==> config.mk <==
export PLATFORM = asap7
export DESIGN_NAME = ram_arbiter
export DESIGN_NICKNAME = d
export VERILOG_FILES = /design/src/rtl/ram_arb_pkg.sv /design/src/rtl/rr_arbiter.sv /design/src/rtl/ram_arbiter.sv
export SDC_FILE = /design/constraint.sdc
export NUM_CORES = 1
export LEC_CHECK = 0
export BUFFER_PORTS_ARGS = -buffer_cell BUFx4_ASAP7_75t_R
export CAP_MARGIN = 40
export CORE_MARGIN = 3
export CORE_UTILIZATION = 42
export CORNER = BC
export CTS_CLUSTER_SIZE = 24
export DETAILED_ROUTE_END_ITERATION = 6
export PLACE_DENSITY_LB_ADDON = 0.08
export RECOVER_POWER = 100
export SYNTH_ARGS = -nofsm -noshare
export SYNTH_HDL_FRONTEND = slang
export SYNTH_HIERARCHICAL = 1
export SYNTH_MINIMUM_KEEP_SIZE = 0
export SYNTH_SLANG_ARGS = --single-unit
==> constraint.sdc <==
# times in ps, capacitances in fF
create_clock -name clk -period 380 [get_ports clk]
set_clock_uncertainty 15 [all_clocks]
set_input_delay 57 -clock clk [delete_from_list [all_inputs] [get_ports clk]]
set_output_delay 57 -clock clk [all_outputs]
set_load 0.5 [all_outputs]
==> src/rtl/ram_arb_pkg.sv <==
// Shared constants and types for the RAM arbiter slice.
// Defaults match the 4096 x 8 RAM shared by four client engines.
package ram_arb_pkg;

  localparam int DATAWID_DEF  = 8;
  localparam int ADDERWID_DEF = 12;
  localparam int NREQ_DEF     = 4;

  function automatic int idw_of(input int n);
    return (n < 2) ? 1 : $clog2(n);
  endfunction

  typedef struct packed {
    logic                          valid;
    logic [idw_of(NREQ_DEF)-1:0]   id;
    logic [DATAWID_DEF-1:0]        data;
  } rsp_rec_t;

endpackage

==> src/rtl/rr_arbiter.sv <==
// Round-robin single-grant arbiter; owns the priority pointer.
// Scan starts at the pointer and wraps explicitly for any NREQ.
module rr_arbiter
  import ram_arb_pkg::*;
#(
  parameter  int NREQ = NREQ_DEF,
  localparam int IDW  = idw_of(NREQ)
) (
  input  logic            clk,
  input  logic            reset,
  input  logic [NREQ-1:0] req,
  input  logic            advance,
  output logic [NREQ-1:0] gnt,
  output logic [IDW-1:0]  gnt_id,
  output logic            gnt_any
);

  logic [IDW-1:0] ptr;

  always_comb begin
    int idx;
    gnt     = '0;
    gnt_id  = '0;
    gnt_any = 1'b0;
    idx     = 0;
    for (int k = 0; k < NREQ; k++) begin
      idx = int'(ptr) + k;
      if (idx >= NREQ) idx = idx - NREQ;
      if (!gnt_any && req[idx]) begin
        gnt_any  = 1'b1;
        gnt[idx] = 1'b1;
        gnt_id   = IDW'(idx);
      end
    end
  end

  always_ff @(posedge clk) begin
    if (reset)
      ptr <= '0;
    else if (advance && gnt_any)
      ptr <= (gnt_id == IDW'(NREQ - 1)) ? '0 : gnt_id + 1'b1;
  end

endmodule

==> src/rtl/ram_arbiter.sv <==
// Shares one single-port synchronous RAM among NREQ requesters.
// Reads answer one cycle after grant, tagged with the requester ID.
module ram_arbiter
  import ram_arb_pkg::*;
#(
  parameter  int DATAWID  = DATAWID_DEF,
  parameter  int ADDERWID = ADDERWID_DEF,
  parameter  int NREQ     = NREQ_DEF,
  localparam int IDW      = idw_of(NREQ)
) (
  input  logic                     clk,
  input  logic                     reset,
  input  logic [NREQ-1:0]          req_valid,
  input  logic [NREQ-1:0]          req_we,
  input  logic [NREQ*ADDERWID-1:0] req_addr,
  input  logic [NREQ*DATAWID-1:0]  req_wdata,
  output logic [NREQ-1:0]          req_ready,
  output logic [NREQ-1:0]          rsp_valid,
  output logic [IDW-1:0]           rsp_id,
  output logic [DATAWID-1:0]       rsp_data,
  output logic                     ram_we,
  output logic [ADDERWID-1:0]      ram_addr,
  output logic [DATAWID-1:0]       ram_din,
  input  logic [DATAWID-1:0]       ram_dout
);

  typedef struct packed {
    logic           valid;
    logic [IDW-1:0] id;
  } rsp_hdr_t;

  logic [NREQ-1:0] req_live;
  logic [NREQ-1:0] gnt;
  logic [IDW-1:0]  gnt_id;
  logic            gnt_any;
  logic            gnt_rd;
  rsp_hdr_t        rsp_q;

  // Masking at the source keeps reset cycles grant-free.
  assign req_live = reset ? '0 : req_valid;

  rr_arbiter #(.NREQ(NREQ)) u_rr (
    .clk     (clk),
    .reset   (reset),
    .req     (req_live),
    .advance (gnt_any),
    .gnt     (gnt),
    .gnt_id  (gnt_id),
    .gnt_any (gnt_any)
  );

  assign req_ready = gnt;
  assign gnt_rd    = gnt_any & ~req_we[gnt_id];

  always_comb begin
    ram_we   = 1'b0;
    ram_addr = '0;
    ram_din  = '0;
    if (gnt_any) begin
      ram_we   = req_we[gnt_id];
      ram_addr = req_addr[int'(gnt_id)*ADDERWID +: ADDERWID];
      ram_din  = req_wdata[int'(gnt_id)*DATAWID +: DATAWID];
    end
  end

  always_ff @(posedge clk) begin
    if (reset) begin
      rsp_q.valid <= 1'b0;
      rsp_q.id    <= '0;
    end else begin
      rsp_q.valid <= gnt_rd;
      if (gnt_rd) rsp_q.id <= gnt_id;
    end
  end

  always_comb begin
    rsp_valid = '0;
    if (rsp_q.valid) rsp_valid[rsp_q.id] = 1'b1;
  end

  assign rsp_id   = rsp_q.id;
  assign rsp_data = ram_dout;

endmodule
==> asap7_excerpts/config.mk <==
# From asap7/config.mk (excerpt)
# A value set with ?= is a default, which the design's own settings replace.
export DONT_USE_CELLS          = *x1p*_ASAP7* *xp*_ASAP7*
export DONT_USE_CELLS          += SDF* ICG*
export MIN_ROUTING_LAYER       ?= M2
export MIN_CLK_ROUTING_LAYER   ?= M4
export MAX_ROUTING_LAYER       ?= M7
==> asap7_excerpts/tech.lef <==
# From asap7/lef/asap7_tech_1x_201209.lef (excerpt)
LAYER M1
  TYPE ROUTING ;
  DIRECTION VERTICAL ;
  PITCH 0.036 ;
  WIDTH 0.018 ;
END M1
LAYER M2
  TYPE ROUTING ;
  DIRECTION HORIZONTAL ;
  WIDTH 0.018 ;
  PITCH 0.045 0.036 ;
END M2
LAYER M3
  TYPE ROUTING ;
  DIRECTION VERTICAL ;
  PITCH 0.036 ;
  WIDTH 0.018 ;
END M3
LAYER M4
  TYPE ROUTING ;
  DIRECTION HORIZONTAL ;
  PITCH 0.048 ;
  WIDTH 0.024 ;
END M4
LAYER M5
  TYPE ROUTING ;
  DIRECTION VERTICAL ;
  PITCH 0.048 ;
  WIDTH 0.024 ;
END M5
LAYER M6
  TYPE ROUTING ;
  DIRECTION HORIZONTAL ;
  PITCH 0.064 ;
  WIDTH 0.032 ;
END M6
LAYER M7
  TYPE ROUTING ;
  DIRECTION VERTICAL ;
  PITCH 0.064 ;
  WIDTH 0.032 ;
  TYPE ROUTING ;
  DIRECTION VERTICAL ;
END M7
# From asap7/lef/asap7sc7p5t_28_R_1x_220121a.lef (excerpt)
SITE asap7sc7p5t
  CLASS CORE ;
  SIZE 0.054 BY 0.270 ;
END asap7sc7p5t
==> asap7_excerpts/setRC.tcl <==
# From asap7/setRC.tcl (excerpt)
# kohm/um and fF/um, for estimates until the routed wires are extracted.
set_layer_rc -layer M2 -resistance 4.62311E-02 -capacitance 1.84542E-01
set_layer_rc -layer M3 -resistance 3.63251E-02 -capacitance 1.53955E-01
set_layer_rc -layer M4 -resistance 2.03083E-02 -capacitance 1.89434E-01
set_layer_rc -layer M5 -resistance 1.93005E-02 -capacitance 1.71593E-01
set_layer_rc -layer M6 -resistance 1.18619E-02 -capacitance 1.76146E-01
set_layer_rc -layer M7 -resistance 1.25311E-02 -capacitance 1.47030E-01
set_wire_rc -signal -resistance 3.23151E-02 -capacitance 1.73323E-01
set_wire_rc -clock -resistance 5.13971E-02 -capacitance 1.44549E-01
==> asap7_excerpts/cells.lib <==
/* Excerpt of the cell library that the flow read, with its values unchanged. It holds, for a
   selection of cell families, the type with the most instances after synthesis of the first run. It
   also covers part of the worst setup path after synthesis of the first run. Delay tables are given
   for some arcs of that path, cut to the rows and columns near its slews and loads. Of an arc's
   conditions, only those that set its delay on the path are kept. The other tables are samples, cut
   to their first index points. Units and nominal conditions, the same in each file, are given once.
   Everything else is left out. */
/* asap7/lib/NLDM/asap7sc7p5t_AO_RVT_FF_nldm_211120.lib.gz */
library (asap7sc7p5t_AO_RVT_FF_nldm_211120) {
  delay_model : table_lookup;
  capacitive_load_unit (1,ff);
  leakage_power_unit : "1pW";
  time_unit : "1ps";
  voltage_unit : "1V";
  nom_temperature : 0;
  nom_voltage : 0.77;
  operating_conditions (PVT_0P77V_0C) {
    process : 1;
    temperature : 0;
    voltage : 0.77;
  }
  lu_table_template (delay_template_7x7_x1) {
    variable_1 : input_net_transition;
    variable_2 : total_output_net_capacitance;
  }
  cell (AO21x1_ASAP7_75t_R) {
    area : 0.08748;
    leakage_power () {
      value : 82.0151;
    }
    pin (Y) {
      direction : output;
      function : "(A1 * A2) + (B)";
      max_capacitance : 46.08;
    }
    pin (A1) {
      direction : input;
      capacitance : 0.620008;
      rise_capacitance : 0.620008;
      fall_capacitance : 0.611597;
    }
    pin (A2) {
      direction : input;
      capacitance : 0.634173;
      rise_capacitance : 0.634173;
      fall_capacitance : 0.634001;
    }
    pin (B) {
      direction : input;
      capacitance : 0.634463;
      rise_capacitance : 0.626818;
      fall_capacitance : 0.634463;
    }
  }
  cell (AOI22x1_ASAP7_75t_R) {
    area : 0.1458;
    pin (Y) {
      direction : output;
      function : "(!A1 * !B1) + (!A1 * !B2) + (!A2 * !B1) + (!A2 * !B2)";
      max_capacitance : 46.08;
      timing () {
        related_pin : "B2";
        timing_sense : negative_unate;
        timing_type : combinational;
        when : "(!A1 * A2 * B1)";
        cell_rise (delay_template_7x7_x1) {
          index_1 ("5, 10");
          index_2 ("2.88, 5.76, 11.52");
          values ( \
            "14.4873, 21.8617, 36.4921", \
            "15.6784, 23.0771, 37.7495" \
          );
        }
      }
    }
    pin (A1) {
      direction : input;
      capacitance : 1.19891;
      rise_capacitance : 1.19891;
      fall_capacitance : 1.18192;
    }
    pin (A2) {
      direction : input;
      capacitance : 1.33496;
      rise_capacitance : 1.33496;
      fall_capacitance : 1.33453;
    }
    pin (B1) {
      direction : input;
      capacitance : 1.10319;
      rise_capacitance : 1.10246;
      fall_capacitance : 1.10319;
    }
    pin (B2) {
      direction : input;
      capacitance : 1.24856;
      rise_capacitance : 1.23395;
      fall_capacitance : 1.24856;
    }
  }
}
/* asap7/lib/NLDM/asap7sc7p5t_INVBUF_RVT_FF_nldm_220122.lib.gz */
library (asap7sc7p5t_INVBUF_RVT_FF_nldm_211120) {
  lu_table_template (delay_template_7x7_x1) {
    variable_1 : input_net_transition;
    variable_2 : total_output_net_capacitance;
  }
  cell (BUFx6f_ASAP7_75t_R) {
    area : 0.1458;
    pin (Y) {
      direction : output;
      function : "A";
      max_capacitance : 184.32;
      timing () {
        related_pin : "A";
        timing_sense : positive_unate;
        timing_type : combinational;
        cell_fall (delay_template_7x7_x1) {
          index_1 ("10, 20, 40");
          index_2 ("5.76, 11.52");
          values ( \
            "14.9841, 17.745", \
            "18.0847, 20.795", \
            "22.59, 25.426" \
          );
        }
      }
    }
    pin (A) {
      direction : input;
      capacitance : 1.33316;
      rise_capacitance : 1.33316;
      fall_capacitance : 1.32962;
    }
  }
  cell (INVx1_ASAP7_75t_R) {
    area : 0.04374;
    pin (Y) {
      direction : output;
      function : "!A";
      max_capacitance : 46.08;
      timing () {
        related_pin : "A";
        timing_sense : negative_unate;
        timing_type : combinational;
        cell_fall (delay_template_7x7_x1) {
          index_1 ("10, 20");
          index_2 ("1.44, 2.88");
          values ( \
            "7.93671, 11.3697", \
            "10.1602, 14.3589" \
          );
        }
      }
    }
    pin (A) {
      direction : input;
      capacitance : 0.683716;
      rise_capacitance : 0.683678;
      fall_capacitance : 0.683716;
    }
  }
}
/* asap7/lib/NLDM/asap7sc7p5t_OA_RVT_FF_nldm_211120.lib.gz */
library (asap7sc7p5t_OA_RVT_FF_nldm_211120) {
  lu_table_template (delay_template_7x7_x1) {
    variable_1 : input_net_transition;
    variable_2 : total_output_net_capacitance;
  }
  cell (OA211x2_ASAP7_75t_R) {
    area : 0.11664;
    leakage_power () {
      value : 109.87;
    }
    pin (Y) {
      direction : output;
      function : "(A1 * B * C) + (A2 * B * C)";
      max_capacitance : 92.16;
      timing () {
        related_pin : "A2";
        timing_sense : positive_unate;
        timing_type : combinational;
        cell_fall (delay_template_7x7_x1) {
          index_1 ("5, 10");
          index_2 ("1.44, 2.88");
          values ( \
            "22.2619, 25.0591", \
            "23.5575, 26.3436" \
          );
        }
      }
    }
    pin (A1) {
      direction : input;
      capacitance : 0.541166;
      rise_capacitance : 0.536639;
      fall_capacitance : 0.541166;
    }
    pin (A2) {
      direction : input;
      capacitance : 0.570419;
      rise_capacitance : 0.570067;
      fall_capacitance : 0.570419;
    }
    pin (B) {
      direction : input;
      capacitance : 0.437017;
      rise_capacitance : 0.437017;
      fall_capacitance : 0.430291;
    }
    pin (C) {
      direction : input;
      capacitance : 0.447261;
      rise_capacitance : 0.447261;
      fall_capacitance : 0.439142;
    }
  }
}
/* asap7/lib/NLDM/asap7sc7p5t_SIMPLE_RVT_FF_nldm_211120.lib.gz */
library (asap7sc7p5t_SIMPLE_RVT_FF_nldm_250407) {
  lu_table_template (delay_template_7x7) {
    variable_1 : input_net_transition;
    variable_2 : total_output_net_capacitance;
  }
  power_lut_template (power_template_7x7) {
    variable_1 : input_transition_time;
    variable_2 : total_output_net_capacitance;
  }
  cell (AND2x2_ASAP7_75t_R) {
    area : 0.08748;
    cell_leakage_power : 91.3895;
    leakage_power () {
      value : 91.3895;
    }
    pin (Y) {
      direction : output;
      function : "(A * B)";
      max_capacitance : 92.16;
      timing () {
        related_pin : "A";
        timing_sense : positive_unate;
        timing_type : combinational;
        cell_rise (delay_template_7x7) {
          index_1 ("10, 20, 40, 80");
          index_2 ("1.44, 2.88, 5.76");
          values ( \
            "15.6383, 18.1461, 22.4705", \
            "17.3846, 19.9057, 24.2429", \
            "19.8962, 22.4671, 26.8813", \
            "23.2849, 25.939, 30.4172" \
          );
        }
      }
      internal_power () {
        related_pin : "B";
        rise_power (power_template_7x7) {
          index_1 ("5, 10, 20");
          index_2 ("1.44, 2.88");
          values ( \
            "0.577474, 0.596758", \
            "0.568742, 0.585598", \
            "0.557753, 0.568179" \
          );
        }
      }
    }
    pin (A) {
      direction : input;
      capacitance : 0.565527;
      rise_capacitance : 0.565527;
      fall_capacitance : 0.554236;
    }
    pin (B) {
      direction : input;
      capacitance : 0.577011;
      rise_capacitance : 0.576139;
      fall_capacitance : 0.577011;
    }
  }
  cell (OR2x2_ASAP7_75t_R) {
    area : 0.08748;
    cell_leakage_power : 106.799;
    leakage_power () {
      value : 106.799;
    }
    pin (Y) {
      direction : output;
      function : "(A) + (B)";
      max_capacitance : 92.16;
    }
    pin (A) {
      direction : input;
      capacitance : 0.574119;
      rise_capacitance : 0.561511;
      fall_capacitance : 0.574119;
    }
    pin (B) {
      direction : input;
      capacitance : 0.572042;
      rise_capacitance : 0.572042;
      fall_capacitance : 0.571471;
    }
  }
}
* After elaboration in Yosys (flattened, before gate mapping)
Index checks and enable logic that the tools add are counted.
** Word-level totals
- Word-level logic and storage cells :: 92
- Output and inout port bits :: 39
- Bits of input ports :: 98
- Bits in registers :: 5
** Operators by class
- $lt $le $gt $ge :: 15
- Equal/unequal tests :: 1
- Shifts and indexed selects :: 2
- Reduce and logical (&&, ||, !) cells :: 11
- $mul :: 1
- $add $sub $neg :: 8
- Mux-type cells :: 46
- Bitwise logic cells :: 5
** Operators with widths (count)
- 32-bit by 1-bit >= comparator with 1-bit output, second input constant :: 4
- 32-bit by 4-bit < comparator with 1-bit output, second input constant :: 4
- 32-bit 2-to-1 mux :: 4
- 32-bit by 4-bit >= comparator with 1-bit output, second input constant :: 3
- 32-bit by 4-bit subtractor with 32-bit output, second input constant :: 3
- 48-bit by 7-bit indexed part select with 12-bit output :: 1
- 32-bit by 6-bit indexed part select with 8-bit output :: 1
- 4-bit 2-to-1 mux :: 6
- 1-bit 2-to-1 mux :: 19
- 12-bit 2-to-1 mux :: 1
- 4-bit OR :: 3
- 1-bit binary-select mux with 2-bit select :: 5
- 1-bit demux with 2-bit select :: 5
- 2-bit 2-to-1 mux :: 5
- 1-bit logical AND :: 8
- 8-bit 2-to-1 mux :: 1
- 2-bit by 2-bit adder with 3-bit output, second input constant :: 2
- 2-bit by 3-bit < comparator with 1-bit output, second input constant :: 2
- 2-bit by 2-bit multiplier with 4-bit output, second input constant :: 1
- 2-bit by 3-bit subtractor with 4-bit output, second input constant :: 1
- 2-bit by 1-bit adder with 3-bit output, second input constant :: 1
- 2-bit by 3-bit >= comparator with 1-bit output, second input constant :: 1
- 1-bit zero test :: 3
- 2-bit by 1-bit adder with 2-bit output, second input constant :: 1
- 4 further kinds :: 4

* Depth between registers and ports, before layout
Gate-level depths: netlist of the first run.
- Depth after elaboration :: 19
- Depth in mapped cells :: 10
- Depth with buffers taken out :: 9

* Cells and area by module
The synthesis of the first run kept the hierarchy.
** Modules (own cells, without submodules)
- ram_arbiter :: sequential area each 0.875 um2, cells an instance 179, times used 1, area each 16.782 um2
- rr_arbiter :: sequential area each 0.583 um2, cells an instance 38, times used 1, area each 4.447 um2

* Worst setup path before layout of the first run
OpenSTA, ideal clock, no wires.
- Path type :: input to output
- From :: in reset
- To :: out ram_addr[10]
- Cell stages on the path :: 10
- Arrival :: 251.7 ps
- Path buffers :: 2
- Path slack :: 56.3 ps
- Data required time :: 308.0 ps
- Path through :: INVx1 AND2x2 INVx1 AO221x2 AOI22x1 INVx4 BUFx6f BUFx2 AO21x1 OA211x2
** Between the ends
- Word-level cells in the longest chain between the ends :: 17
- Elaborated cells on any way between the ends :: 30
- Classes of those cells :: 1 x mul; 1 x shift; 22 x mux; 6 x reduce/logical
** RTL lines
- start: declaration :: line ram_arbiter.sv:12 : input logic reset,
- 4-bit 2-to-1 mux (*) :: line ram_arbiter.sv:40 : assign req_live = reset ? '0 : req_valid;
- named net req_live[3] :: line ram_arbiter.sv:32 : logic [NREQ-1:0] req_live;
- 1-bit binary-select mux with 2-bit select :: line rr_arbiter.sv:29 : if (!gnt_any && req[idx]) begin
- 1-bit 2-to-1 mux (not written as such) (2 in a row) :: line rr_arbiter.sv:29
- 1-bit 2-to-1 mux :: line rr_arbiter.sv:29
- 1-bit zero test :: line rr_arbiter.sv:29
- 1-bit logical AND :: line rr_arbiter.sv:29
- 1-bit 2-to-1 mux :: line rr_arbiter.sv:29
- [2 not listed]
- 1-bit 2-to-1 mux :: line rr_arbiter.sv:29
- 1-bit zero test :: line rr_arbiter.sv:29
- 1-bit logical AND :: line rr_arbiter.sv:29
- 2-bit 2-to-1 mux (*) :: line rr_arbiter.sv:29
- named net gnt_id[0] :: line ram_arbiter.sv:34 : logic [IDW-1:0] gnt_id;
- 2-bit by 2-bit multiplier with 4-bit output (*) :: line ram_arbiter.sv:61 : ram_addr = req_addr[int'(gnt_id)*ADDERWID +: ADDERWID];
- 48-bit by 7-bit indexed part select with 12-bit output (*) :: line ram_arbiter.sv:61
- 12-bit 2-to-1 mux (*) :: line ram_arbiter.sv:59 : if (gnt_any) begin
- end: declaration :: line ram_arbiter.sv:22 : output logic [ADDERWID-1:0] ram_addr,
Mark *: on every way through the listed nets, which the timed path passes. The rest lies on a longest branch. The select of a mux whose other input is x is not followed.

* Worst setup path in the final report of the first run
- From :: in reset
- To :: out ram_addr[6]
The elaborated chain is that of the path after synthesis.

* The excerpt's cells in the synthesized netlist of the first run
** Cells by type
- AND2x2 :: count 50, total area 4.374 um2
- AO21x1 :: count 49, total area 4.287 um2
- OA211x2 :: count 25, total area 2.916 um2
- OR2x2 :: count 22, total area 1.925 um2
- INVx1 :: count 9, total area 0.394 um2
- BUFx6f :: count 6, total area 0.875 um2
- AOI22x1 :: count 1, total area 0.146 um2
- other types (20) :: count 55, total area 6.313 um2
- all cells :: count 217, total area 21.228 um2

* Cell delays on the worst setup path before layout of the first run
OpenSTA, ideal clock, no wires.
** Start of the path
- Path type :: input to output
- Input arrival :: 57.0 ps
** Arc by arc
- INVx1 :: timing arc A to Y, edge in and out fall to rise, input transition 0.0 ps, load capacitance 3.86 fF, cell delay 11.9 ps
- AND2x2 :: timing arc A to Y, edge in and out rise to rise, input transition 24.1 ps, load capacitance 3.49 fF, cell delay 21.3 ps
- INVx1 :: timing arc A to Y, edge in and out rise to fall, input transition 14.6 ps, load capacitance 2.19 fF, cell delay 10.9 ps
- AO221x2 :: timing arc B1 to Y, edge in and out fall to fall, input transition 14.0 ps, load capacitance 1.25 fF, cell delay 25.6 ps
- AOI22x1 :: timing arc B2 to Y, edge in and out fall to rise, input transition 9.8 ps, load capacitance 9.76 fF, cell delay 33.2 ps
- INVx4 :: timing arc A to Y, edge in and out rise to fall, input transition 63.3 ps, load capacitance 5.47 fF, cell delay 14.2 ps
- BUFx6f :: timing arc A to Y, edge in and out fall to fall, input transition 18.9 ps, load capacitance 6.16 fF, cell delay 17.9 ps
- BUFx2 :: timing arc A to Y, edge in and out fall to fall, input transition 8.9 ps, load capacitance 6.12 fF, cell delay 21.1 ps
- AO21x1 :: timing arc A1 to Y, edge in and out fall to fall, input transition 18.1 ps, load capacitance 0.57 fF, cell delay 17.6 ps
- OA211x2 :: timing arc A2 to Y, edge in and out fall to fall, input transition 6.7 ps, load capacitance 0.50 fF, cell delay 20.9 ps
** At the end point
- Arrival :: 251.7 ps
- Data required time :: 308.0 ps
- Path slack :: 56.3 ps

==> results of run 1 <==
flip-flops by register name, indices dropped and copies added, names as in the netlist:
register / count
rsp_id: 2
u_rr/ptr: 2
rsp_q: 1
worst register-to-register path, stage by stage, from the launching register on:
cell	delay, ps
DFFHQNx1_ASAP7_75t_R	59
INVx3_ASAP7_75t_R	17
AO221x1_ASAP7_75t_R	27
AOI22x1_ASAP7_75t_R	23
INVx4_ASAP7_75t_R	30
AO21x1_ASAP7_75t_R	36
OR2x2_ASAP7_75t_R	19
OA211x2_ASAP7_75t_R	25
cells by family (layout without fill, tap and decap cells):
logic type / after synthesis / after routing / share of synthesized area
AO/OA/AOI/OAI: 89 / 89 / 0.4361
AND/OR/NAND/NOR: 83 / 83 / 0.3462
buffers and inverters: 40 / 141 / 0.1490
flip-flops: 5 / 5 / 0.06868
synth_stat cells:
| master | number | share of area |
|---|---|---|
| OAI21x1_ASAP7_75t_R | 2 | 0.011 |
| INVx3_ASAP7_75t_R | 1 | 0.0034 |
| OR3x1_ASAP7_75t_R | 1 | 0.0041 |
| NAND2x1_ASAP7_75t_R | 3 | 0.012 |
| OR4x2_ASAP7_75t_R | 1 | 0.0055 |
| AND2x2_ASAP7_75t_R | 50 | 0.21 |
| OA211x2_ASAP7_75t_R | 25 | 0.14 |
| OA21x2_ASAP7_75t_R | 2 | 0.0096 |
| NOR2x1_ASAP7_75t_R | 2 | 0.0082 |
| AO211x2_ASAP7_75t_R | 1 | 0.011 |
| INVx4_ASAP7_75t_R | 1 | 0.0041 |
| OA31x2_ASAP7_75t_R | 1 | 0.010 |
| AND3x1_ASAP7_75t_R | 3 | 0.012 |
| AO22x1_ASAP7_75t_R | 1 | 0.0062 |
| OR2x2_ASAP7_75t_R | 22 | 0.091 |
| AOI21x1_ASAP7_75t_R | 5 | 0.027 |
| BUFx6f_ASAP7_75t_R | 6 | 0.041 |
| AOI22x1_ASAP7_75t_R | 1 | 0.0069 |
| AO21x1_ASAP7_75t_R | 49 | 0.20 |
| BUFx2_ASAP7_75t_R | 17 | 0.058 |
| AO221x1_ASAP7_75t_R | 1 | 0.0069 |
| NAND2x2_ASAP7_75t_R | 1 | 0.0069 |
| DFFHQNx1_ASAP7_75t_R | 5 | 0.069 |
| AO221x2_ASAP7_75t_R | 1 | 0.0076 |
| INVx1_ASAP7_75t_R | 9 | 0.019 |
| BUFx3_ASAP7_75t_R | 5 | 0.021 |
| INVx2_ASAP7_75t_R | 1 | 0.0027 |
power breakdown:
group	switching, mW	internal (mW)	total [mW]	leakage, nW
Combinational	0.0593	0.121	0.180	22.2
Sequential	0.00434	0.0236	0.0279	0.807
Clock	0.00862	0.0138	0.0224	0.174
final cells by class:
type,count,area [um^2],share of cell area
multi-input combinational,172,16.55,0.5002
timing repair buffer,125,12.71,0.3843
sequential,5,1.458,0.04407
tap,50,1.458,0.04407
inverter,12,0.6124,0.01851
clock buffer,4,0.2916,0.008814
metrics by stage:
step	power (mW)	std cells	worst slack, ps
floorplan	0.1479	217	56.33
global placement	0.2100	364	12.27
detailed placement	0.2106	364	8.670
CTS	0.2331	368	8.260
global route	0.2412	368	0.7987
finish	0.2305	368	8.776
path summary, 6_finish.rpt:
check / start / to / slack, ps / cells past startpoint
max: reset / ram_addr[6] / 9 / 11
min: reset / u_rr/ptr[0]$_SDFFE_PP0P_ / 38 / 3
max reg2reg: u_rr/ptr[1]$_SDFFE_PP0P_ / rsp_id[1]$_SDFFE_PP0P_ / 128 / 7
min reg2reg: rsp_id[1]$_SDFFE_PP0P_ / rsp_id[1]$_SDFFE_PP0P_ / 48 / 2
metal layers:
layer / part of all wire / up-vias / global-route usage
M1: - / 940 / -
M2: 0.26 / 1098 / 0.09229
M3: 0.31 / 184 / 0.08432
M4: 0.23 / 91 / 0.06692
M5: 0.20 / 0 / 0.07408
M6: 0 / 0 / 0
M7: 0 / - / 0
==> results.txt, run 1 <==
Detailed placement finished with a half-perimeter wire length of 794.9 um. After clock tree synthesis, the clock-pin slew on the worst setup and hold paths is 9 ps. Area of the die: 171.8 um^2. In this run, the number of DRC markers left after iteration 0 of detailed routing was 68. For this design, the CTS-stage hold fixing added 0 buffers. The share of the core filled with cells in the final layout was 0.6928; the number of H-tree levels was 1.

In this run, distinct cell masters in the synthesized netlist total 27. Counting the fill cells in the layout gives 308. The number of standard cells after synthesis was 217; the share of post-route cells with drive strength above 1 was 0.7390. The first global-routing pass estimated 1289 um of wire. The logs give 5 for the clock sink total and 0 for the number of pins exceeding their max-slew limit in the final report. After floorplanning, the core was divided into 25 placement rows. The nature of the critical path endpoint was an output port.

In this design, the stage delay of the slowest critical-path cell is 30 ps. Critical-path cell with the highest stage delay: INVx4_ASAP7_75t_R. The final cycle utilization of the critical path works out to 0.9769. For the post-route standard cell area excluding fillers, the log shows 33.08 um^2.

The flop and latch count out of synthesis came out at 5. Setup repair after global routing left no endpoint under its margin. The repair_antennas step left the layout with diodes totalling 0.

The run gives 44 as the pin count of the biggest net entering global routing. The congestion estimate from routability-driven global placement came to 0.5252. The final critical delay including setup and external delays was 371.2 ps; the wire length after detailed routing was 896 um.

In the final timing run, aggregate negative setup slack is 0 ps. In this run the worst path has a maximum fanout of 43. The Yosys step of the flow raised 33 warnings.

Once the clock tree was built, the resizer swapped 0 gates to a different size. The initial core utilization came out at 0.4446. The logs give 232 um for the wire length the detailed router placed on M2 and 137 for the I/O pin count. After detailed routing, the average wire length per cell comes to 2.435 um.

Net count of the finished layout: 417. In the routed layout, each cell is associated on average with a via count of 6.285. The first TritonRoute pass finished after 3 iterations.

The number of nets in the synthesized netlist is 315. The die is 13.11 um tall. The total of buffers placed on input and output ports works out to 120. For the global router's overall resource usage, the log shows 0.06172. Measured slew at the worst slew-check pin: 64.23 ps. In this run the standard cell core region covers 47.75 um^2. Setup violations remaining at the end of the flow were counted as 0. The data arrival time of the critical path is 299 ps, and the sequential element share of the synthesized area is 0.06868. The longest clock path from root to sink contains 2 buffers. CTS placed an instance of BUFx2_ASAP7_75t_R at the clock tree root. The buffering stage count on the worst path with inverters included was 5. The category of the worst setup path launch point is an input port. Once detail routing completed, the nets flagged for antenna violations numbered 0.

The setup path with the least slack is of type input port to output port. Based on the critical path, the design can be clocked at up to 2694 MHz. Number of buffers added by the clock tree synthesis step: 3. The cell that appears most often on the critical path is BUFx4_ASAP7_75t_R. The logs give 275 um for the routed length on M3 and 308 ps for the data required time of the worst path. In this run the power density over the cells is 6967 nW/um^2. Leaving out fill and tap cells, the most frequent cells in the layout are BUFx4_ASAP7_75t_R, AND2x2_ASAP7_75t_R, AO21x1_ASAP7_75t_R, OA211x2_ASAP7_75t_R, OR2x2_ASAP7_75t_R.

After clock tree synthesis, the setup repair step added 0 buffers. Detailed routing inserted a total of 2313 vias. Max-cap violations in this run came to 0. Across the VDD grid, the largest voltage drop is 1.484 mV.

The cell family contributing the most delay on the critical path is compound AO/OA/AOI/OAI gates. Summing every instance area after synthesis gives 21.23 um^2. The tightest slew margin relative to the limit was 0.7993.

The number of global-route vias before repair was 2305. The flow ran to the end, and the final reports show no timing, DRC or antenna violations. After detailed routing, the number of remaining DRC violations is 0. The mean instance size in the synthesized netlist came out at 0.09782 um^2. Leaving out fill and tap cells, the most frequent cell in the layout is BUFx4_ASAP7_75t_R. In this run the horizontal extent of the chip is 13.11 um. Hold timing on the final database bottoms out at a slack of 37.94 ps. For the worst-skew pair, the clock arrives at the later sink with an insertion delay of 27 ps.

In this run the static leakage power is 23.23 nW. The tools report the final global-route overflow total as 0. Once placement finished, the instance area stood at 32.82 um^2. Traced cell by cell, the critical path runs through BUFx4 > INVx1 > AND2x2 > INVx2 > AO221x1 > AOI22x1 > INVx4 > AO21x1 > OR2x2 > OA211x2 > BUFx4.

TritonCTS built the clock tree. The tightest min-delay check is of the input port to flip-flop type. The routed design uses 206 um of M4 wire.

The final number of hold-violating endpoints was 0. The area growth from synthesis to final layout works out to 55.84%.
Power figures use the tool's default switching activity.
==> inputs of run 2 (changes only) <==
--- a/config.mk
+++ b/config.mk
@@ -5,7 +5,7 @@
 export SDC_FILE = /design/constraint.sdc
 export NUM_CORES = 1
 export LEC_CHECK = 0
-export BUFFER_PORTS_ARGS = -buffer_cell BUFx4_ASAP7_75t_R
+export BUFFER_PORTS_ARGS = -buffer_cell BUFx2_ASAP7_75t_R
 export CAP_MARGIN = 40
 export CORE_MARGIN = 3
 export CORE_UTILIZATION = 42
==> results.txt, run 2 (synthesized netlist as in run 1, its figures left out) <==
The setup total negative slack is 0 ps (unchanged). The top cell types in the final layout, fill and taps aside, are BUFx2_ASAP7_75t_R, AND2x2_ASAP7_75t_R, AO21x1_ASAP7_75t_R, OA211x2_ASAP7_75t_R, OR2x2_ASAP7_75t_R. The number of global-route vias before repair was 2250 (-2.4%); the routed length on M3 was 259 um (-5.8%). The total via count after detailed routing came out at 2259 (-2.3%). The run gives 26 ps (about the same) as the source-to-sink clock delay at the later pin of the worst-skew pair. The detail-routed net length per standard cell is 2.379 um (-2.3%).

Class of the worst hold path: input port to flip-flop. The highest achievable clock rate is 2703 MHz (+0.34%), and the power density of the placed cells is 6974 nW/um^2 (+0.11%). The post-cts hold buffer count was 0 (unchanged); the global placer's final weighted congestion was 0.5212 (-0.76%). The final global-route overflow total was 0 (unchanged). The tools report the count of max-cap constraint violations as 0 (unchanged). The most critical setup path has its startpoint at reset.

The number of buffers added by the clock tree synthesis step was 3 (unchanged); the vertical extent of the die was 13.11 um (unchanged). Final number of hold-violating endpoints: 0 (unchanged). The logs give 0 (unchanged) for the final count of negative-setup-slack endpoints and 302 (-1.9%) for the number of fill cells. The clock sink total was 5 (unchanged).

The instance count along the most critical hold path was 3 (unchanged); the path depth of the worst reg2reg path was 7 (unchanged). The buffering stage count on the worst path with inverters included works out to 5 (unchanged). The nature of the critical path endpoint is an output port. The share of post-route cells with drive strength above 1 came out at 0.7382 (-0.0008234). The data required time of the worst path came out at 308 ps (about the same).

The kind of cell with the highest combined delay along the critical path is buffers and inverters. The global router's overall resource usage is 0.05838 (-0.003334). The run gives 171.8 um^2 (unchanged) as the area of the die. The worst setup path is launched from an input port. The tools report the DRC violations left as 0 (unchanged). The detailed placer's ending HPWL is 765.7 um (-3.7%), and the detailed-routing iteration count for the pre-antenna-repair pass is 3 (unchanged).

The tools report the I/O pin count as 137 (unchanged). The total of buffers placed on input and output ports was 120 (unchanged); the setup slack of the worst register-to-register path was 128 ps (about the same). The biggest fanout along the worst timing path is 27 (-37%). The tools report the worst flop-to-flop path startpoint as u_rr/ptr[0]$_SDFFE_PP0P_. TritonCTS built the clock tree. The largest vdd supply drop was 1.135 mV (-24%). The final cycle utilization of the critical path was 0.9736 (-0.003323).

The wire length after detailed routing is 873 um (-2.6%), and the number of buffers inserted to repair setup after CTS is 0 (unchanged). The run gives 1214 um (-5.8%) as the first-pass GRT wire length. The critical path depth is 12 (+1). The library cell used as clock root buffer is BUFx2_ASAP7_75t_R. Die boundary width: 13.11 um (unchanged). In this run the worst setup path terminates at ram_addr[8].

The number of H-tree levels came out at 1 (unchanged). The logs give 19.35 nW (-17%) for the static leakage and 75 (+10%) for the starting DRC count in detailed routing. The pin count of the biggest net entering global routing came out at 44 (unchanged). The flow ran to the end, and the final reports show no timing, DRC or antenna violations. The final critical delay including setup and external delays came out at 370.0 ps (-1.263 ps).

The number of gates resized after CTS was 0 (unchanged). Setup repair after global routing left no endpoint under its margin. Leaving out fill and tap cells, the most frequent cell in the layout is BUFx2_ASAP7_75t_R. The logs give 0 (unchanged) for the number of diodes and 0.4446 (unchanged) for the initial core utilization. The average vias per placed instance is 6.155 (-2.1%), and the measured slew at the worst slew-check pin is 128.4 ps (+64.15 ps). The area growth from synthesis to final layout is 39.01%, and the worst setup slack after layout is 10.04 ps (+1.263 ps). The net count of the finished layout came out at 416 (-0.24%).

For the pre-CTS setup slack, the log shows 13.48 ps (+4.811 ps). Floorplan core area: 47.75 um^2 (unchanged). The tools report the largest buffer count on any clock path as 2 (unchanged).

The wire length the detailed router placed on M2 was 220 um (-5.2%); the clock-pin slew reported for the worst setup and hold paths after clock tree synthesis was 9 ps (about the same). The tools report the data arrival time of the critical path as 298 ps (about the same). The count of nets left with antenna violations after detail routing is 0 (unchanged), and the worst stage delay on the critical path is 31 ps (+2 ps).

The tightest slew margin relative to the limit was 0.5988 (-0.2005); the M4 wire length was 222 um (+7.8%). Critical-path cell with the highest stage delay: BUFx3_ASAP7_75t_R. The worst register-to-register path ends at rsp_id[1]$_SDFFE_PP0P_. The combined area of the multi-input logic cells was 16.59 um^2 (+0.26%). Walking the worst path, the cells encountered are BUFx2 > INVx1 > AND2x2 > INVx1 > AO221x2 > AOI22x1 > BUFx3 > AND2x2 > AO21x1 > OR2x2 > OA211x2 > BUFx2.

The number of pins exceeding their max-slew limit in the final report was 0 (unchanged). For the flip-flop and latch area, the log shows 1.458 um^2 (unchanged). Number of rows created at floorplan: 25 (unchanged).

The critical path is of the input port to output port type.
==> run 2: worst min path at each step <==
stage	start	endpoint	slack, ps
finish	reset	u_rr/ptr[0]$_SDFFE_PP0P_	36
CTS	reset	u_rr/ptr[0]$_SDFFE_PP0P_	36
detailed placement	rsp_id[1]$_SDFFE_PP0P_	rsp_id[1]$_SDFFE_PP0P_	49
global route	reset	u_rr/ptr[0]$_SDFFE_PP0P_	36
global placement	rsp_id[1]$_SDFFE_PP0P_	rsp_id[1]$_SDFFE_PP0P_	49
floorplan	u_rr/ptr[0]$_SDFFE_PP0P_	u_rr/ptr[0]$_SDFFE_PP0P_	44
==> run 2: routing by layer <==
layer,up-vias,global-route usage,part of all wire
M5,0,0.06977,0.20
M2,1057,0.08396,0.25
M1,938,-,-
M6,0,0,0
M4,85,0.06998,0.25
M3,179,0.07787,0.30
M7,-,0,0
==> run 2: cell type report <==
type,instances,share of cell area
multi-input cells,172,0.5623
inverters,12,0.02075
flip-flops and latches,5,0.04941
repair buffers,124,0.3083
well taps,50,0.04941
clock buffers,4,0.009881
==> run 2: stage by stage <==
stage               std cells  power, mW    util  cell area, um^2  hold WS (ps)
global route              367     0.2154  0.6180            29.51         36.35
detailed placement        363     0.1857  0.6122            29.23         48.65
global placement          363     0.1853  0.6122            29.23         48.70
finish                    367     0.2058  0.6180            29.51         36.07
floorplan                 217     0.1479       -            21.23         43.66
CTS                       367     0.2075  0.6183            29.52         35.62
==> run 2: report_power, final <==
| part | internal [mW] | switching [mW] |
|---|---|---|
| combinational | 0.0966 | 0.0590 |
| sequential | 0.0236 | 0.00439 |
| clock | 0.0138 | 0.00836 |
==> run 2: worst register-to-register path: stages, from the launching register on <==
cell and delay [ps]:
DFFHQNx1_ASAP7_75t_R 61, AO221x2_ASAP7_75t_R 41, AOI22x1_ASAP7_75t_R 17, BUFx3_ASAP7_75t_R 28
AND2x2_ASAP7_75t_R 22, AO21x1_ASAP7_75t_R 22, OR2x2_ASAP7_75t_R 19, OA211x2_ASAP7_75t_R 25
==> inputs of run 3 (changes only) <==
--- a/config.mk
+++ b/config.mk
@@ -13,7 +13,7 @@
 export CTS_CLUSTER_SIZE = 24
 export DETAILED_ROUTE_END_ITERATION = 6
 export PLACE_DENSITY_LB_ADDON = 0.08
-export RECOVER_POWER = 100
+export RECOVER_POWER = 50
 export SYNTH_ARGS = -nofsm -noshare
 export SYNTH_HDL_FRONTEND = slang
 export SYNTH_HIERARCHICAL = 1
==> results.txt, run 3 (synthesized netlist as in run 1, its figures left out) <==
The path depth of the worst reg2reg path works out to 7 (unchanged). The wire length the detailed router placed on M2 came out at 219 um (-0.45%). The number of diodes was 0 (unchanged). The nature of the critical path endpoint is an output port.

The biggest fanout along the worst timing path is 27 (unchanged). The run gives 222 um (unchanged) as the M4 wire length. The final cycle utilization of the critical path is 0.9722 (-0.001368), and the clock-pin slew reported for the worst setup and hold paths after clock tree synthesis is 9 ps (about the same).

The logs give 297 ps (about the same) for the data arrival time of the critical path and 258 um (-0.39%) for the routed length on M3. The area growth from synthesis to final layout is 39.08% (about the same), and the number of pins exceeding their max-slew limit in the final report is 0 (unchanged). The total of buffers placed on input and output ports was 120 (unchanged); the setup total negative slack was 0 ps (unchanged). The tools report the floorplan core area as 47.75 um^2 (unchanged).

Die boundary width: 13.11 um (unchanged). The logs give 1.132 mV (-0.26%) for the largest vdd supply drop and 2250 (unchanged) for the number of global-route vias before repair. The tools report the number of rows created at floorplan as 25 (unchanged).

The final critical delay including setup and external delays was 369.4 ps (-0.5199 ps); the clock sink total was 5 (unchanged). The number of buffers added by the clock tree synthesis step is 3 (unchanged), and the worst stage delay on the critical path is 31 ps (about the same). Worst setup path category: input port to output port.

In this run the critical register-to-register path is captured at rsp_id[1]$_SDFFE_PP0P_. The tightest slew margin relative to the limit came out at 0.7695 (+0.1707). The measured slew at the worst slew-check pin was 73.75 ps (-54.63 ps); the largest buffer count on any clock path was 2 (unchanged).

The detail-routed net length per standard cell works out to 2.373 um (-0.23%). Family with the most delay on the worst path: buffers and inverters. The final number of hold-violating endpoints came out at 0 (unchanged).

The setup slack of the worst register-to-register path was 129 ps (about the same). The tools report the number of buffers inserted to repair setup after CTS as 0 (unchanged). The tools report the part of the total power dissipated in sequential elements as 0.136 (about the same).

The most critical setup path has its endpoint at ram_din[4]. The tools report the final count of negative-setup-slack endpoints as 0 (unchanged). The share of post-route cells with drive strength above 1 came out at 0.7413 (+0.003155).

The critical path goes through BUFx2 > INVx1 > AND2x2 > INVx1 > AO221x2 > AOI22x1 > BUFx3 > AND2x2 > AO21x1 > OR2x2 > OA211x2 > BUFx2. The run gives 0 (unchanged) as the count of nets left with antenna violations after detail routing. The starting DRC count in detailed routing was 75 (unchanged); the wire length after detailed routing was 871 um (-0.23%).

The I/O pin count is 137 (unchanged). For the share of the core filled with cells in the final layout, the log shows 0.6183 (about the same). The run gives 0.5212 (unchanged) as the global placer's final weighted congestion. Category of the worst setup path launch point: an input port. The area of the die was 171.8 um^2 (unchanged).

Setup repair after global routing left no endpoint under its margin. The run gives 0.4446 (unchanged) as the initial core utilization. Leaving out fill and tap cells, the most frequent cells in the layout are BUFx2_ASAP7_75t_R, AND2x2_ASAP7_75t_R, AO21x1_ASAP7_75t_R, OA211x2_ASAP7_75t_R, OR2x2_ASAP7_75t_R. The logs give 0 (unchanged) for the final global-route overflow total and 2254 (-0.22%) for the total via count after detailed routing. The highest achievable clock rate is 2707 MHz (+0.14%).

The tools report the pin count of the biggest net entering global routing as 44 (unchanged). The startpoint identified for the worst register-to-register timing path is u_rr/ptr[0]$_SDFFE_PP0P_. The share of total power in the clock network was 0.108 (about the same); the share of total power consumed by net switching was 0.3492 (about the same).

The power density of the placed cells was 6960 nW/um^2 (-0.20%); the net count of the finished layout was 416 (unchanged). The tools report the post-cts hold buffer count as 0 (unchanged). The detailed-routing iteration count for the pre-antenna-repair pass is 3 (unchanged), and the number of H-tree levels is 1 (unchanged).

Class of the worst hold path: input port to flip-flop. The DRC violations left was 0 (unchanged). Cell-internal power: 0.1337 mW (-0.20%). For the detailed placer's ending HPWL, the log shows 765.7 um (unchanged).

TritonCTS built the clock tree. The number of gates resized after CTS is 0 (unchanged). The buffering stage count on the worst path with inverters included was 5 (unchanged). Most common cell after layout, fill and taps aside: BUFx2_ASAP7_75t_R.

Critical-path cell with the highest stage delay: BUFx3_ASAP7_75t_R. The first-pass GRT wire length was 1214 um (unchanged); the combinational share of power was 0.756 (about the same). The data required time of the worst path was 308 ps (about the same); the source-to-sink clock delay at the later pin of the worst-skew pair was 26 ps (about the same). The average vias per placed instance is 6.142 (-0.22%).

Clock tree synthesis selected as its root buffer the cell BUFx2_ASAP7_75t_R. For the static leakage, the log shows 19.39 nW (+0.20%). The global router's overall resource usage is 0.05838 (unchanged).

The most critical setup path has its startpoint at reset. The switching power was 0.07175 mW (about the same). The vertical extent of the die is 13.11 um (unchanged).

The run finished with clean final reports. The run gives 0 (unchanged) as the count of max-cap constraint violations. The critical path depth came out at 12 (unchanged).
## run 3: cell count changes in the layout (fill, tap and decap cells not counted)
cell / change
OR4x2_ASAP7_75t_R: +1
OR4x1_ASAP7_75t_R: -1
## run 3: final cells by class
cell class | instances | area (um^2)
Inverter | 12 | 0.6124
Sequential cell | 5 | 1.458
Multi-Input combinational cell | 172 | 16.61
Clock buffer | 4 | 0.2916
Fill cell | 302 | 18.23
Tap cell | 50 | 1.458
Timing Repair Buffer | 124 | 9.098
## run 3: worst register-to-register path: cells and delay by family (launching register included)
family | cells | stage delay, ps
DFF | 1 | 61
buffers and inverters | 1 | 28
and+or+nand+nor | 2 | 40
AOI/OAI and AO/OA | 4 | 104
## run 3: power by group through the flow
stage          registers, mW  clock network (mW)  logic, mW
3_5_place_dp          0.0284                   0      0.157
2_1_floorplan         0.0257                   0      0.122
6_report              0.0280              0.0222      0.155
3_3_place_gp          0.0284                   0      0.157
5_1_grt               0.0282              0.0230      0.164
4_1_cts               0.0280              0.0220      0.158
## run 3: worst min-delay path by stage
| stage | startpoint | end | depth (start not counted) |
|---|---|---|---|
| CTS | reset | u_rr/ptr[0]$_SDFFE_PP0P_ | 3 |
| global route | reset | u_rr/ptr[0]$_SDFFE_PP0P_ | 3 |
| finish | reset | u_rr/ptr[0]$_SDFFE_PP0P_ | 3 |
| floorplan | u_rr/ptr[0]$_SDFFE_PP0P_ | u_rr/ptr[0]$_SDFFE_PP0P_ | 3 |
| detailed placement | rsp_id[1]$_SDFFE_PP0P_ | rsp_id[1]$_SDFFE_PP0P_ | 2 |
| global placement | rsp_id[1]$_SDFFE_PP0P_ | rsp_id[1]$_SDFFE_PP0P_ | 2 |
## run 3: per-layer routing
| layer | global-route usage | vias to the layer above | share of wire |
|---|---|---|---|
| M6 | 0 | 0 | 0 |
| M3 | 0.07787 | 182 | 0.30 |
| M7 | 0 | - | 0 |
| M2 | 0.08396 | 1049 | 0.25 |
| M4 | 0.06998 | 85 | 0.25 |
| M5 | 0.06977 | 0 | 0.20 |
| M1 | - | 938 | - |
## run 3: per-stage QoR
step | total power, mW | setup WS (ps) | instance area, um^2 | hold slack (ps) | cells
2_1_floorplan | 0.1479 | 56.33 | 21.23 | 43.66 | 217
3_3_place_gp | 0.1853 | 14.87 | 29.23 | 48.70 | 363
3_5_place_dp | 0.1857 | 13.48 | 29.23 | 48.65 | 363
4_1_cts | 0.2075 | 13.52 | 29.52 | 35.62 | 367
5_1_grt | 0.2151 | 1.630 | 29.52 | 36.35 | 367
6_report | 0.2055 | 10.56 | 29.52 | 36.07 | 367
